==> config.mk <==
export PLATFORM = ihp-sg13g2
export DESIGN_NAME = adder_arbiter
export DESIGN_NICKNAME = d
export VERILOG_FILES = /design/src/rtl/adder_arb_pkg.sv /design/src/rtl/rr_pick.sv /design/src/rtl/adder_arbiter.sv
export SDC_FILE = /design/constraint.sdc
export NUM_CORES = 1
export LEC_CHECK = 0
export BUFFER_PORTS_ARGS = -buffer_cell sg13g2_buf_1
export CORE_ASPECT_RATIO = 0.9
export CORE_UTILIZATION = 45
export DETAILED_ROUTE_END_ITERATION = 8
export GPL_ROUTABILITY_DRIVEN = 0
export PLACE_DENSITY = 0.79
export SLEW_MARGIN = 30
export SYNTH_ARGS = -nofsm -noshare
export SYNTH_HDL_FRONTEND = slang
export SYNTH_HIERARCHICAL = 1
export SYNTH_SLANG_ARGS = --single-unit
export TNS_END_PERCENT = 30
==> constraint.sdc <==
create_clock -name clk -period 1.8 [get_ports clk]
set_clock_uncertainty 0.1 [all_clocks]
set_input_delay 0.09 -clock clk [delete_from_list [all_inputs] [get_ports clk]]
set_output_delay 0.09 -clock clk [all_outputs]
set_load 0.005 [all_outputs]
==> src/rtl/adder_arb_pkg.sv <==
// Shared types and constants for the round-robin adder arbiter.
// Stage records are sized for the widest supported configuration
// (ADDER_W data, tag for MAX_REQ requesters); narrower builds zero-extend.
package adder_arb_pkg;

  localparam int ADDER_W = 16;
  localparam int MAX_REQ = 8;

  // Requester tag width: clog2(n), never less than one bit.
  function automatic int tag_w(input int n);
    return (n > 2) ? $clog2(n) : 1;
  endfunction

  localparam int TAG_MAX_W = tag_w(MAX_REQ);

  // One slot of the add pipeline.
  typedef struct packed {
    logic                 valid;
    logic [TAG_MAX_W-1:0] tag;
    logic [ADDER_W-1:0]   a;
    logic [ADDER_W-1:0]   b;
  } stage_t;

endpackage

==> src/rtl/rr_pick.sv <==
// Combinational round-robin picker: starting one past the previous winner,
// scans upward with wrap and grants the first active request.
// Reusable by any shared-resource scheduler.
module rr_pick #(
  parameter int N  = 4,
  parameter int TW = 2
) (
  input  logic [N-1:0]  req,
  input  logic [TW-1:0] last,
  output logic [N-1:0]  gnt,
  output logic [TW-1:0] idx
);

  // Scan from last+1 mod N; the first hit wins and later hits are ignored.
  always_comb begin : p_pick
    logic [TW-1:0] j;
    // NOTE: every output gets a default before the loop so no path leaves it unassigned (no latch).
    gnt = '0;
    idx = '0;
    j   = '0;
    for (int off = 1; off <= N; off++) begin
      j = TW'((int'(last) + off) % N);
      if (req[j] && (gnt == '0)) begin
        gnt[j] = 1'b1;
        idx    = j;
      end
    end
  end

endmodule

==> src/rtl/adder_arbiter.sv <==
// Round-robin arbiter sharing one LAT-deep pipelined adder among NUM_REQ
// requesters. Each accepted operand pair travels with its requester tag and
// returns as a one-cycle resp_valid pulse on that requester's bit.
// Optional per-requester saturating grant counters: define ADDER_ARB_STATS_EN.
module adder_arbiter
  import adder_arb_pkg::*;
#(
  parameter int NUM_REQ = 4,
  parameter int DATA_W  = 16,
  parameter int LAT     = 2
) (
  input  logic                      clk,
  input  logic                      rst,
  input  logic                      arb_en,
  input  logic [NUM_REQ-1:0]        req_valid,
  output logic [NUM_REQ-1:0]        req_ready,
  input  logic [NUM_REQ*DATA_W-1:0] req_a,
  input  logic [NUM_REQ*DATA_W-1:0] req_b,
  output logic [NUM_REQ-1:0]        resp_valid,
  output logic [DATA_W-1:0]         resp_sum,
  output logic                      resp_carry,
  output logic [NUM_REQ*16-1:0]     grant_count
);

  localparam int TAG_W = tag_w(NUM_REQ);

  logic [TAG_W-1:0]   last_grant;
  logic [TAG_W-1:0]   pick_idx;
  logic [NUM_REQ-1:0] pick_req;
  logic [NUM_REQ-1:0] pick_gnt;
  logic [DATA_W:0]    tail_sum;
  stage_t             acc;
  stage_t             tail;

  // Grants are suppressed while disabled or in reset; in-flight ops are unaffected.
  assign pick_req  = req_valid & {NUM_REQ{arb_en & ~rst}};
  assign req_ready = pick_gnt;

  rr_pick #(
    .N  (NUM_REQ),
    .TW (TAG_W)
  ) u_pick (
    .req  (pick_req),
    .last (last_grant),
    .gnt  (pick_gnt),
    .idx  (pick_idx)
  );

  // Assemble the op being accepted this cycle (valid only on a transfer).
  always_comb begin
    acc       = '0;
    acc.valid = |pick_gnt;
    acc.tag   = TAG_MAX_W'(pick_idx);
    acc.a     = ADDER_W'(req_a[int'(pick_idx)*DATA_W +: DATA_W]);
    acc.b     = ADDER_W'(req_b[int'(pick_idx)*DATA_W +: DATA_W]);
  end

  // Round-robin pointer: reset makes requester 0 the first in line.
  always_ff @(posedge clk) begin
    // NOTE: sequential state uses non-blocking assignments so all flops update from pre-edge values.
    if (rst) begin
      last_grant <= TAG_W'(NUM_REQ - 1);
    end else if (acc.valid) begin
      last_grant <= pick_idx;
    end
  end

  // LAT-1 operand stages; the response register is the final stage.
  if (LAT == 1) begin : g_direct
    assign tail = acc;
  end else begin : g_pipe
    stage_t stg [LAT-1];

    // Shift accepted ops toward the response register, no backpressure.
    always_ff @(posedge clk) begin
      if (rst) begin
        // NOTE: only valid bits are reset; payload is never observed while its valid is low.
        for (int i = 0; i < LAT - 1; i++) stg[i].valid <= 1'b0;
      end else begin
        stg[0] <= acc;
        for (int i = 1; i < LAT - 1; i++) stg[i] <= stg[i-1];
      end
    end

    assign tail = stg[LAT-2];
  end

  assign tail_sum = {1'b0, tail.a[DATA_W-1:0]} + {1'b0, tail.b[DATA_W-1:0]};

  // Response stage: one-hot pulse to the originator; sum/carry hold when idle.
  always_ff @(posedge clk) begin
    if (rst) begin
      resp_valid <= '0;
      resp_sum   <= '0;
      resp_carry <= 1'b0;
    end else begin
      resp_valid <= tail.valid ? (NUM_REQ'(1) << tail.tag) : '0;
      if (tail.valid) begin
        {resp_carry, resp_sum} <= tail_sum;
      end
    end
  end

`ifdef ADDER_ARB_STATS_EN
  logic [15:0] cnt [NUM_REQ];

  // Per-requester accepted-op counters, saturating at all-ones.
  always_ff @(posedge clk) begin
    if (rst) begin
      for (int i = 0; i < NUM_REQ; i++) cnt[i] <= '0;
    end else begin
      for (int i = 0; i < NUM_REQ; i++) begin
        if (pick_gnt[i] && (cnt[i] != 16'hFFFF)) cnt[i] <= cnt[i] + 16'd1;
      end
    end
  end

  for (genvar i = 0; i < NUM_REQ; i++) begin : g_gc
    assign grant_count[i*16 +: 16] = cnt[i];
  end
`else
  assign grant_count = '0;
`endif

endmodule

After elaboration in Yosys (flattened, before gate mapping). Memories as Yosys holds them, arrays and structs flattened. Cells that the tools add are included.

$add $sub $neg: 5. Order comparisons: 8. Shifts and indexed selects: 3. Multiplexer cells: 29. Bitwise operators: 7. Reduce and logical (&&, ||, !) cells: 13.

Operators by type and width (count): $shiftx 64x7->16 (2); $mux 35 (1); $reduce_or 35->1 (1); $add 16x16->17 (1); $mux 4 (4); $logic_not 4->1 (3); $lt 2x3->1 const B (4); $or 4x4->4 (3); $mux 1 (11); $mux 2 (5); $bmux 1 s2 (4); $demux 1 s2 (4); $ge 2x1->1 const B (4); $logic_and 1x1->1 (7); $add 2x1->2 const B (2); $add 2x2->2 const B (2); $and 4x4->4 (1); $reduce_or 4->1 (1); $shl 1x3->4 const A (1); $not 1->1 (2); $reduce_or 2->1 (1); $and 1x1->1 (1).

Flip-flop bits (word level): 23. RAM bits: 35. Input port bits: 135. Output and inout bits: 89. Memories: 1.

Memories: g_pipe.stg (words 1, width 35, rd ports 1, clocked after Yosys merged registers in 0, wr ports 1, line adder_arbiter.sv:72) `stage_t stg [LAT-1];`.

Depth between registers and ports, before layout. Gate-level depths: netlist of the first run.

Depth after elaboration: 17. Gate-level depth with buffers: 10. Mapped depth without buffers: 8.

Hierarchy. The synthesis of the first run kept the hierarchy.

Modules (own cells, without submodules): adder_arbiter (times used 1, cells an instance 420, area each 7413.5 µm², seq. area each 2841.4 µm²); rr_pick (times used 1, cells an instance 34, area each 322.9 µm², seq. area each 0.0 µm²).

Worst setup path after synthesis of the first run. OpenSTA, ideal clock, no wires.

Path kind: input port to flip-flop. From: in rst. To: mem g_pipe.stg[0][6] in the netlist's numbering. Library setup time: 0.123 ns. Data arrival time: 1.753 ns. Required time: 1.577 ns. Slack: -0.176 ns. Cell stages on the path: 10. Path buffers: 3. Path through: buf_1 nor2b_1 and2_1 nor2b_1 a21oi_1 o21ai_1 buf_1 buf_1 mux4_1 mux2_2.

RTL lines: start: declaration (line adder_arbiter.sv:13) `input logic rst,`; end: declaration (line adder_arbiter.sv:72).

Worst setup path after layout of the first run.
From: mem g_pipe.stg[0][22] in the netlist's numbering. To: reg resp_sum[13].

Longest elaborated chain between the ends: 2.

Ends and longest elaborated chain: $mem_v2 1x35; $add 16x16->17 (line adder_arbiter.sv:88) `assign tail_sum = {1'b0, tail.a[DATA_W-1:0]} + {1'b0, tail.b[DATA_W-1:0]};`; end signal: assignment (line adder_arbiter.sv:99) `{resp_carry, resp_sum} <= tail_sum;`; end: declaration (line adder_arbiter.sv:20) `output logic [DATA_W-1:0] resp_sum,`.

No other way between the ends. A chain may end at the register's enable or synchronous reset.

==> results of run 1 <==
-- through the flow --
| stage | setup TNS (ns) | cells | setup slack, ns | utilization [%] | hold slack, ns |
|---|---|---|---|---|---|
| after CTS | 0 | 742 | 0.01304 | 63.64 | 0.0003325 |
| after global placement | 0 | 663 | 0.04267 | 55.61 | 0.1793 |
| final | 0 | 761 | 0.1099 | 65.40 | 0.01698 |
| after floorplan | -0.8838 | 574 | -0.1083 | - | 0.1451 |
| after detailed placement | -0.07403 | 663 | -0.01989 | 55.61 | 0.1791 |
| after global routing | 0 | 761 | 0.01650 | 65.40 | 0.003611 |
-- layer usage --
metal   track usage (%)  part of all wire (%)  wire, um
Metal5                0                     0         0
Metal4           0.8829                   7.0      1481
Metal3            13.33                    38      8022
Metal2            26.86                    55     11510
-- kinds of logic (layout without fill, tap and decap cells) --
kind of cell              count (synthesis)  after routing
xor gates and xnor gates                 27             27
muxes                                    71             71
other                                     2            122
and+or+nand+nor                         119            119
buffers and inverters                   109            296
AOI/OAI and AO/OA                        68             68
DFF                                      58             58
-- sequential cells by signal, indices dropped and copies added (netlist names) --
register    flops
last_grant      2
g_pipe.stg     35
resp_sum       16
resp_carry      1
resp_valid      4
-- path summary, 6_finish.rpt --
path | start | endpoint | slack (ns) | depth (start not counted)
max | g_pipe.stg[0][22] | resp_sum[13] | 0.11 | 8
min | req_b[13] | g_pipe.stg[0][13] | 0.02 | 3
max reg2reg | g_pipe.stg[0][22] | resp_sum[13] | 0.11 | 8
min reg2reg | resp_sum[7] | resp_sum[7] | 0.18 | 2
-- worst max-delay path, delay by kind of cell, from the launching register on --
kind	cells	cell delay (ns)
muxes	1	0.15
DFF	1	0.21
xor gates and xnor gates	1	0.13
AOI/OAI and AO/OA	2	0.38
and+or+nand+nor	4	0.60
-- power by group through the flow --
stage	logic (mW)	clock network, mW	registers, mW
global route	1.31	1.14	2.18
floorplan	0.916	0	2.07
CTS	1.14	1.08	2.15
global placement	1.02	0	2.16
finish	1.21	1.06	2.15
detailed placement	1.06	0	2.17
-- final cells by class --
cell class / instances / area [sq um] / share of cell area (%)
Tie cell: 122 / 885.4 / 8.125
Timing Repair Buffer: 263 / 2636 / 24.19
Inverter: 10 / 54.43 / 0.4995
Multi-Input combinational cell: 285 / 4053 / 37.20
Clock buffer: 17 / 391.9 / 3.596
Clock inverter: 6 / 32.66 / 0.2997
Sequential cell: 58 / 2843 / 26.09
-- repair_timing --
action / in CTS / in global routing
setup endpoints to repair: 0 / 7
gates resized for setup: 0 / 2
setup buffers: 0 / 3
hold endpoints to repair: 20 / 6
hold buffers: 56 / 16
-- cell usage in the layout, fill, tap and decap left out, types with 18 or more instances in the layout --
| master | instances |
|---|---|
| sg13g2_o21ai_1 | 23 |
| sg13g2_tiehi | 58 |
| sg13g2_nand2_1 | 23 |
| sg13g2_mux4_1 | 32 |
| sg13g2_dfrbpq_1 | 57 |
| sg13g2_mux2_1 | 38 |
| sg13g2_dlygate4sd3_1 | 72 |
| sg13g2_nor2_1 | 32 |
| sg13g2_buf_8 | 18 |
| sg13g2_xnor2_1 | 22 |
| sg13g2_buf_1 | 181 |
| sg13g2_a21oi_1 | 25 |
| sg13g2_tielo | 64 |
==> impl_summary.md, run 1 <==
Status
The flow ran to the end, but the final reports show violations. The final reports fail on max-fanout violations.

Synthesis
The share of the yosys chip area belonging to registers is a little under two fifths. In this run, synthesis produced a sequential element count of 58. Of all cell types, the one taking the most synthesized area is sg13g2_dfrbpq_1. The synthesized instance count is 454. sg13g2_buf_1 is the most common cell in the netlist. The synthesized netlist devotes 5.066% of its cell area to XOR and XNOR gates. The top cell type by area accounts for 36.73% of the synthesized area. Yosys attributes the largest share of cell area to sg13g2_dfrbpq_1 (37%), sg13g2_mux4_1 (16%), sg13g2_mux2_1 (8.9%), sg13g2_buf_1 (8.3%), sg13g2_xnor2_1 (4.1%). After synthesis, the most frequently instantiated cells are sg13g2_buf_1 (88), sg13g2_dfrbpq_1 (58), sg13g2_mux2_1 (38). After synthesis the cells add up to 7737 sq um. The synthesized netlist devotes 8.933% of its cell area to compound gates. Summing the areas of all and, or, nand and nor instances in the mapped netlist gives 13.39% of the synthesized area.

The number of warnings issued by yosys is 4. The number of distinct library cells after synthesis is 36. By area, the combinational part of the netlist is dominated by multiplexers. The primary flip-flop cell chosen by synthesis mapping is sg13g2_dfrbpq_1. The share of cell area taken by muxes after synthesis is about a quarter. The average instance in the mapped netlist occupies 17.04 sq um.

Clock network
The number of CTS-inserted buffers is 17. The root buffer cell is sg13g2_buf_4. The clock net in this run drives a total of 58 sinks.

The clock slew seen by the registers of the worst setup and hold paths is 0.03 ns. The H-tree generated during clock tree synthesis spans 4 levels. The clock tree from TritonCTS is done.

The clock reaches the later pin of the worst-skew pair after 0.33 ns. The longest clock path from root to sink contains 2 buffers.

Detailed routing
After the first detailed-routing iteration, the DRC count stood at 269. In this run the remaining antenna-violating nets after routing total 0. Dividing the detail-routed via count by the number of cells gives 5.432. The sum of routed wire length over all layers is about 21 mm. Across all layers, the routed design uses 4134 vias. For this run, the detailed router's first-pass iteration total came to 4. For this run, design rule violations remaining after detail routing come to 0.

Dividing the detail-routed wire length by the instance count gives 27.61 um.

Power
Internal power comes to between 3 and 4 mW. The logic gate share of total power is a little over a quarter. The design draws 4.413 mW. The switching power of the nets is approximately 1.1 mW.

The clock power share is 23.9%. In this run, flip-flops and latches consume between 40% and 50% of the power. The analysis attributes to cell leakage a power of 442.5 nW. The power density over the cells is 404.9 nW/um^2. The switching share of power is around 24%. The peak supply drop is 4.227 mV.

Critical path
Of all nets on the critical path, the largest fanout is 5. The signal on the critical path passes through xnor2_1 > or4_1 > a221oi_1 > nor3_1 > nor3_2 > a21o_2 > mux2_1 > nand3b_1. On the critical path, the stage with the largest delay is an instance of sg13g2_or4_1.

The kind of critical path is flop to flop. The required time at the endpoint of the critical path is between 1.5 and 2 ns. STA classifies the critical path startpoint as a flop. The kind of capture point of the worst setup path is a flop. The arrival time of the worst setup path is 1.81 ns. On the worst path, the slowest cell contributes a delay of 0.24 ns.

STA
The number of max-fanout violations in the final report was 1. The worst slew margin relative to its limit is 86.65%. The post-layout minimum cycle time is 1.690 ns.

The maximum achievable frequency is 591.7 MHz. Setup repair after global routing could not meet its margin everywhere. For the pin with the worst max-slew slack, the measured transition is between 0.3 and 0.4 ns.

Setup violations remaining at the end of the flow were counted as 0. The final clock period utilization by the worst path is 93.89%. The count of final hold-check violations came to 0. The max-slew violation total from the final report is 0.

Run
The tool flagged a number of max-cap violations equal to 0.

Global route
The total global routing track utilization is 9.820%. The number of antenna violations at the first check in global routing is 0. The via count of the first global-routing pass is around 4100. The first global-routing pass estimated 30.07 mm of wire.

Entering global routing, the biggest net connects 17 pins. Summed over all layers, the global routing overflow is 0.

Final layout
After the last flow step, the layout net total stands at roughly 890. The layout-stage area growth over the synthesis result is 40.85%. The fill cell instance count of the final layout is around 800. The antenna diode count is 0.

Cells with a size suffix above 1 make up under 10% of the layout. The finished cells cover between 10000 and 15000 sq um.

Floorplan
From bottom edge to top edge, the die measures about 160 um. The area inside the core boundary is roughly 17000 sq um. The number of tap cells inserted is 0. After floorplanning, the core was divided into 32 placement rows.

The die width is 173.2 um. The initial cell density of the core is 46.43%. The number of top-level design ports is between 200 and 250. The die covers 27610 sq um.

Placed design
The count of buffers added on input and output ports is 159. The estimated wirelength of the detail-placed design is 15.36 mm. The placed instance area is 9266 sq um.

Min path
The worst hold path belongs to the class primary input to flop.
Note: power is estimated with default switching activity, not from simulation.
==> run 2, diff against run 1 <==
--- a/config.mk
+++ b/config.mk
@@ -5,6 +5,7 @@
 export SDC_FILE = /design/constraint.sdc
 export NUM_CORES = 1
 export LEC_CHECK = 0
+export ABC_AREA = 1
 export BUFFER_PORTS_ARGS = -buffer_cell sg13g2_buf_1
 export CORE_ASPECT_RATIO = 0.9
 export CORE_UTILIZATION = 45
==> constraint.sdc (replaced) <==
create_clock -name clk -period 1.49 [get_ports clk]
set_clock_uncertainty 0.1 [all_clocks]
set_input_delay 0.0745 -clock clk [delete_from_list [all_inputs] [get_ports clk]]
set_output_delay 0.0745 -clock clk [all_outputs]
set_load 0.005 [all_outputs]
==> impl_summary.md, run 2 <==
Power
The worst-case IR drop observed on VDD is 23.78 mV. The cell-internal power is between 7 and 8 mW. The power density over the cells is 932.5 nW/um^2. Sequential cells account for 27.9% of the total power.

Net switching is 40.00% of the power. The logic gate share of total power is 61.6%. The leakage dissipation is approximately 350 nW. The clock power share is a little over a tenth. The switching power of the nets is 5.080 mW.

The total power after layout is approximately 13 mW.

Clock network
TritonCTS built the clock tree. The maximum root-to-sink buffer count is 2. The number of CTS-inserted buffers is 17. The clock slew seen by the registers of the worst setup and hold paths is 0.03 ns. The clock sink count is 58. The insertion delay of the later-clocked pin in the worst-skew pair is ~0.33 ns.

The deepest level of the CTS H-tree is 4. The root buffer cell is sg13g2_buf_4.

STA
The maximum achievable frequency is roughly 450 MHz. Setup repair after global routing could not meet its margin everywhere. The worst slew margin relative to its limit is 89.96%. The final clock period utilization by the worst path is 148.2%.

The count of final hold-check violations is 0. The number of max-fanout violations in the final report came to 1. The setup violation total in the final timing report is 51. The post-layout minimum cycle time is between 2 and 2.5 ns. The setup slack of the critical path after layout is -0.7180 ns. The max-slew violation total from the final report is 0. The slew at the pin closest to its max-slew limit is 0.2518 ns. The hold slack is 0.04623 ns.

Global route
The via count of the first global-routing pass is 6235. The first global-routing pass estimated 46.81 mm of wire. Entering global routing, the biggest net connects 17 pins.

The number of antenna violations at the first check in global routing is 0. After global routing the overflow that remains totals 0. Global routing used 15.25% of the available tracks across all layers.

Floorplan
The design received a total of 0 well taps at floorplan. The area inside the core boundary is 16720 sq um. The number of top-level design ports is 224. The height of the die is 159.9 um.

The initial utilization of the core area, before any placement, comes to ~47%. The die width is 173.8 um. The die area is 27780 sq um. The number of placement rows is 32.

Status
The final reports fail on max-fanout violations, negative setup slack. The flow ran to the end, but the final reports show violations.

Final layout
The largest registers in the layout are g_pipe.stg: 35 flops, resp_sum: 16 flops, resp_valid: 4 flops. After the last flow step, the layout net total stands at 1271. The layout-stage area growth over the synthesis result is 74.64%. The most common cell after layout, fill and taps aside is sg13g2_buf_1. The register with the most flip-flops in the layout has 35 of them. The antenna diode count is 0.

The library cells used most frequently in the layout, excluding fill and tap cells, are sg13g2_buf_1 (249), sg13g2_dlygate4sd3_1 (128), sg13g2_o21ai_1 (93). The register name with the most flops is g_pipe.stg. The finished cells cover 13620 sq um. Cells with a size suffix above 1 make up 13.16% of the layout.

Detailed routing
The number of iterations in the first detailed-routing pass is 5. The number of nets with antenna violations after detailed routing is 0. In the routed design, unresolved DRC markers number 0. In this run, the number of DRC markers left after iteration 0 of detailed routing was 756. Dividing the detail-routed wire length by the instance count gives roughly 32 um. Summed over all layers, the routed wires come to 36.43 mm. The routed layout has 6938 vias.

Dividing the detail-routed via count by the number of cells gives ~6.1.

Synthesis
The top-area cell type share of the netlist area is 36.44%. Ranked by total cell area, the synthesized netlist is headed by sg13g2_dfrbpq_1 (36%), sg13g2_o21ai_1 (11%), sg13g2_nand2_1 (9.0%), sg13g2_a21oi_1 (9.0%), sg13g2_buf_1 (8.7%). The most repeated cell in the gate-level netlist after synthesis is sg13g2_nand2_1. After synthesis, the most frequently instantiated cells are sg13g2_nand2_1 (97), sg13g2_buf_1 (93), sg13g2_o21ai_1 (93). The share of the yosys chip area belonging to registers is 36.44%. Summed over all instances, the cell type with the most area after synthesis is sg13g2_dfrbpq_1. Synthesis instantiated 32 different standard cells from the library. The flop and latch count out of synthesis is between 50 and 60. The primary flip-flop cell chosen by synthesis mapping is sg13g2_dfrbpq_1. The synthesized instance count is 659. The number of warnings issued by yosys is 4.

Dividing the synthesized area by the synthesized cell count gives 11.83 sq um. The synthesized cell area is 7798 sq um.

Critical path
The startpoint identified for the worst register-to-register timing path is last_grant[0]. The critical path is of the flop to flop type. The worst register-to-register path ends at g_pipe.stg[0][13].

The kind of capture point of the worst setup path is a flop. Among all stages on the critical path, the largest delay is contributed by sg13g2_dfrbpq_2. Traced cell by cell, the critical path runs through buf_8 > xnor2_1 > nand2_1 > nand2_2 > nand2_2 > nor2_2 > nor2_2 > nand3_1 > nor2_2 > nand2_2 > o21ai_1 > buf_8 > buf_16 > buf_16 > buf_2 > a21oi_1 > o21ai_1 > nand3_1. The arrival time of the worst setup path is 2.28 ns. For the worst flop-to-flop path, the logic depth is 18. On the worst path, the slowest cell contributes a delay of 0.21 ns. The required time at the endpoint of the critical path is ~1.6 ns. The kind of start point of the critical path is a flop. The maximum fanout along the worst path is 8. The setup check on the worst reg-to-reg path leaves a slack of -0.72 ns.

Min path
Counting instances, the worst hold path has a depth of 5. The critical hold path startpoint is rst. The end point of the worst hold path is resp_sum[14]. The min-delay analysis places its worst path in the category primary input to flop.

Placed design
The estimated wirelength of the detail-placed design is approximately 17 mm. The placed instances occupy a cell area of 10280 sq um. Buffers placed on the I/O ports in this run total 159. OpenSTA, run right after detailed placement, puts the worst setup slack at -0.5618 ns.

Run
Max-cap violations in this run came to 0.
==> run 2: cell count changes in the layout (fill, tap and decap cells not counted), moves of 17 or more <==
| cell | previous run | this run |
|---|---|---|
| sg13g2_dlygate4sd3_1 | 72 | 128 |
| sg13g2_o21ai_1 | 23 | 93 |
| sg13g2_nand2_2 | 0 | 27 |
| sg13g2_a21oi_1 | 25 | 58 |
| sg13g2_mux4_1 | 32 | 0 |
| sg13g2_mux2_1 | 38 | 1 |
| sg13g2_a21oi_2 | 3 | 20 |
| sg13g2_buf_1 | 181 | 249 |
| sg13g2_nand3_1 | 7 | 37 |
| sg13g2_buf_2 | 3 | 21 |
| sg13g2_inv_1 | 16 | 85 |
| sg13g2_nand2_1 | 23 | 86 |
==> run 2: logic make-up (layout without fill, tap and decap cells) <==
family,count (synthesis),in the layout,synth area share [%]
and+or+nand+nor,222,222,23.99
buffers and inverters,182,543,15.33
AOI/OAI and AO/OA,180,180,21.22
DFF,58,58,36.44
xor gates and xnor gates,14,14,2.606
other,2,122,0.1861
muxes,1,1,0.2327
==> run 2: how the worst max path moves through the flow <==
stage	from	end	slack [ns]	depth (start not counted)
finish	last_grant[0]	g_pipe.stg[0][13]	-0.72	18
global route	last_grant[0]	g_pipe.stg[0][13]	-0.81	18
CTS	last_grant[0]	g_pipe.stg[0][3]	-0.36	17
detailed placement	rst	g_pipe.stg[0][28]	-0.56	22
global placement	rst	g_pipe.stg[0][1]	-0.46	21
floorplan	rst	g_pipe.stg[0][30]	-0.37	24
==> run 2: repair_timing <==
| item | 4_1_cts | 5_1_grt |
|---|---|---|
| cloned | 0 | 0 |
| hold buffers | 124 | 4 |
| endpoints found under the setup margin | 49 | 51 |
| gates resized for setup | 50 | 42 |
| setup buffers | 22 | 14 |
| endpoints found under the hold margin | 32 | 1 |
| pin swaps | 27 | 30 |
==> run 2: final cells by class <==
class | instances | area (sq um)
repair buffers | 434 | 5020
multi-input cells | 417 | 3928
fillers | 566 | 3103
flip-flops and latches | 58 | 2850
tie cells | 122 | 885.4
inverters | 86 | 509.8
clock buffers | 17 | 391.9
clock inverters | 6 | 32.66
==> run 2: power groups by stage <==
| stage | clock, mW | combinational [mW] | sequential [mW] |
|---|---|---|---|
| global placement | 0 | 5.15 | 3.45 |
| floorplan | 0 | 3.39 | 3.37 |
| finish | 1.32 | 7.83 | 3.55 |
| detailed placement | 0 | 5.26 | 3.46 |
| CTS | 1.30 | 6.25 | 3.45 |
| global route | 1.40 | 8.29 | 3.60 |
==> run 2: critical path, delay by kind of cell, from the launching register on <==
family | cells | cell delay (ns)
flip-flops | 1 | 0.21
AND/OR/NAND/NOR | 9 | 0.79
XOR/XNOR | 1 | 0.10
buffers and inverters | 5 | 0.48
AO/OA/AOI/OAI | 3 | 0.37
==> run 2: through the flow <==
stage,std cells,util (%),setup TNS (ns)
final,1140,81.45,-25.49
after global routing,1140,81.45,-30.16
after CTS,1128,79.01,-14.28
after detailed placement,959,61.47,-19.54
after global placement,959,61.47,-16.65
after floorplan,779,-,-13.36
==> run 2: metal layers <==
layer,vias to the layer above,wire length (um),GRT usage (%)
Metal1,2953,-,-
Metal3,864,11970,18.55
Metal2,3076,16020,39.16
Metal4,45,8300,6.730
Metal5,-,143,0
==> run 3, diff against run 2 <==
--- a/config.mk
+++ b/config.mk
@@ -6,12 +6,12 @@
 export NUM_CORES = 1
 export LEC_CHECK = 0
 export ABC_AREA = 1
-export BUFFER_PORTS_ARGS = -buffer_cell sg13g2_buf_1
 export CORE_ASPECT_RATIO = 0.9
-export CORE_UTILIZATION = 45
+export CORE_UTILIZATION = 58
 export DETAILED_ROUTE_END_ITERATION = 8
+export DONT_BUFFER_PORTS = 1
 export GPL_ROUTABILITY_DRIVEN = 0
-export PLACE_DENSITY = 0.79
+export PLACE_DENSITY = 0.78
 export SLEW_MARGIN = 30
 export SYNTH_ARGS = -nofsm -noshare
 export SYNTH_HDL_FRONTEND = slang
==> impl_summary.md, run 3 (same netlist as run 2, synthesis figures left out) <==
Status
The run finished, with violations left. The final reports fail on negative hold slack, max-fanout violations, negative setup slack.

Floorplan
The number of tap cells inserted is 0. The die is 145.0 um tall. The number of top-level design ports is between 200 and 250. In this run the core area contains 28 standard-cell rows.

The die width is around 160 um. For this configuration, the core starts out at a cell density of 60.43%. The die area is 22800 sq um. The area inside the core boundary is 12900 sq um.

Clock network
Clock-pin slew was measured on the worst setup and hold paths at 0.04 ns. The number of CTS-inserted buffers is 17. The clock passes through at most 2 buffers. Clock tree synthesis selected as its root buffer the cell sg13g2_buf_4.

For the worst-skew pair, the clock arrives at the later sink with an insertion delay of 0.34 ns. The clock tree from TritonCTS is done. In this run the number of H-tree levels came out at 4. The clock drives 58 sinks.

Detailed routing
The sum of routed wire length over all layers is 39.63 mm. In the final routing, the length of wire on Metal2 measures approximately 15 mm. The number of iterations in the first detailed-routing pass is 5. The routed via count is about 7100. The number of nets with antenna violations after detailed routing is 0. The residual DRC count is 0. Wire segments on Metal4 add up to 9.686 mm in the final route. The total length of routed Metal3 wires is 14.57 mm. Dividing the detail-routed wire length by the instance count gives 40.32 um.

The mean number of vias per cell is around 7. The violation count after the first detailed-route iteration is around 1300.

STA
At the pin with the least slew margin, the transition time is between 0.2 and 0.3 ns. The setup violation total in the final timing report is between 50 and 60. Counting I/O delays and the setup requirement, the final critical path takes 2.374 ns. The number of max-fanout violations in the final report was 1. Derived from the worst setup path, the maximum achievable clock frequency is 421.2 MHz. The max-slew violation total from the final report is 0. The total negative setup slack is -33.34 ns. The count of final hold-check violations is 20. Setup repair after global routing could not meet its margin everywhere. The final clock period utilization by the worst path is 159.3%. The setup slack of the critical path after layout is -0.8841 ns.

Across all hold checks on the routed design, the worst slack comes to -0.2904 ns. The worst pin sits at a relative slew slack of ~89%.

Global route
The total overflow left after global routing is 0. The number of antenna violations at the first check in global routing is 0. The first-pass GRT wire length is roughly 45 mm. The total global routing track utilization is between 10% and 20%.

The via count of the first global-routing pass is 5808. The largest net degree at the start of global routing is 44.

Run
Max-cap violations in this run came to 0.

Critical path
The largest individual stage delay along the critical path comes from the cell sg13g2_o21ai_1. The most numerous cell type found on the critical path is sg13g2_nand3_1. The setup path with the least slack is of type flop to flop. The capturing point of the worst reg2reg path is resp_sum[15].

Setup slack on the worst reg-to-reg path comes out at -0.88 ns. For this run, the slowest stage of the critical path takes 0.21 ns. Along the worst path, the maximum fanout reaches 2. Data on the critical path arrives at its endpoint at 2.48 ns. Measured in cells, the most critical reg-to-reg path has a length of 18. The critical path ends at resp_sum[15]. The kind of capture point of the worst setup path is a flop. Walking the worst path, the cells encountered are nand2_2 > o21ai_1 > nand2_2 > nand3_1 > nand3_1 > nand2_2 > nand3_1 > nand2_2 > nand3_1 > nand3_1 > nand3_1 > nand2_2 > nand3_1 > nand2_2 > nand3_1 > nand2_1 > nor2b_2 > nor2b_2. The start point of the critical path is g_pipe.stg[0][16]. The startpoint identified for the worst register-to-register timing path is g_pipe.stg[0][16].

The required time at the endpoint of the critical path is between 1.5 and 2 ns. The kind of start point of the critical path is a flop.

Placed design
Port buffering added 0 buffers. OpenSTA, run right after detailed placement, puts the worst setup slack at -0.4756 ns. The estimated wirelength of the detail-placed design is 16.58 mm.

Power
The power density over the cells is 1074 nW/um^2. The peak supply drop is 35.57 mV. The leakage dissipation is between 200 and 250 nW.

Final layout
The top cell types in the final layout, fill and taps aside, are sg13g2_dlygate4sd3_1 (120), sg13g2_buf_1 (112), sg13g2_o21ai_1 (93). 0 antenna diodes ended up in the layout. The largest registers in the layout are g_pipe.stg: 35 flops, resp_sum: 16 flops, resp_valid: 4 flops. The post-route netlist has 14.14% of its cells at a drive strength greater than 1.

The register with the most flip-flops in the layout has 35 of them. The final net count is 1114. The most common cell after layout, fill and taps aside is sg13g2_dlygate4sd3_1. The layout-stage area growth over the synthesis result is 57.40%. Ranked by flip-flop count, first place goes to g_pipe.stg. Cells fill 95.12% of the core in the end.

Min path
Counting instances, the worst hold path has a depth of 1. The critical hold path startpoint is rst. The path class of the lowest-slack min-delay path is primary input to flop.
## run 3: cell type report
type                    instances  area [sq um]
tie cells                     122         885.4
clock buffers                  17         391.9
fillers                       183         629.6
multi-input cells             417          3910
repair buffers                277          3696
clock inverters                 6         32.66
inverters                      86         506.2
flip-flops and latches         58          2852
## run 3: what timing repair did
action	4_1_cts	5_1_grt
hold buffers	116	4
resized for setup	26	54
setup buffers	11	24
hold endpoints to repair	41	21
pin swaps	20	33
setup endpoints to repair	50	52
## run 3: worst min path at each step
stage          slack [ns]               end
6_report            -0.29        resp_carry
5_1_grt             -0.27        resp_carry
4_1_cts             -0.27        resp_carry
3_5_place_dp         0.07        resp_carry
3_3_place_gp         0.07        resp_carry
2_1_floorplan        0.11  g_pipe.stg[0][0]
## run 3: layer usage
metal,GRT usage (%),vias to the layer above,part of all wire (%)
Metal1,-,2633,-
Metal2,45.55,3213,38
Metal3,23.73,1122,37
Metal4,5.930,96,24
Metal5,0,-,1.2
## run 3: where the power goes
part	internal [mW]	switching, mW
clock network	0.821	0.565
logic	3.50	4.65
registers	3.13	0.518
total	7.45	5.74
## run 3: worst max-delay path, delay by kind of cell, from the launching register on
kind / cells / cell delay [ns]
AOI/OAI and AO/OA: 1 / 0.21
and+or+nand+nor: 17 / 1.73
DFF: 1 / 0.20
## run 3: stage by stage
step	instance area, sq um	instances	total power, mW
floorplan	8941	779	6.762
global placement	9161	808	8.345
detailed placement	9161	808	8.574
CTS	11670	957	10.49
global route	12270	983	13.50
finish	12270	983	13.18
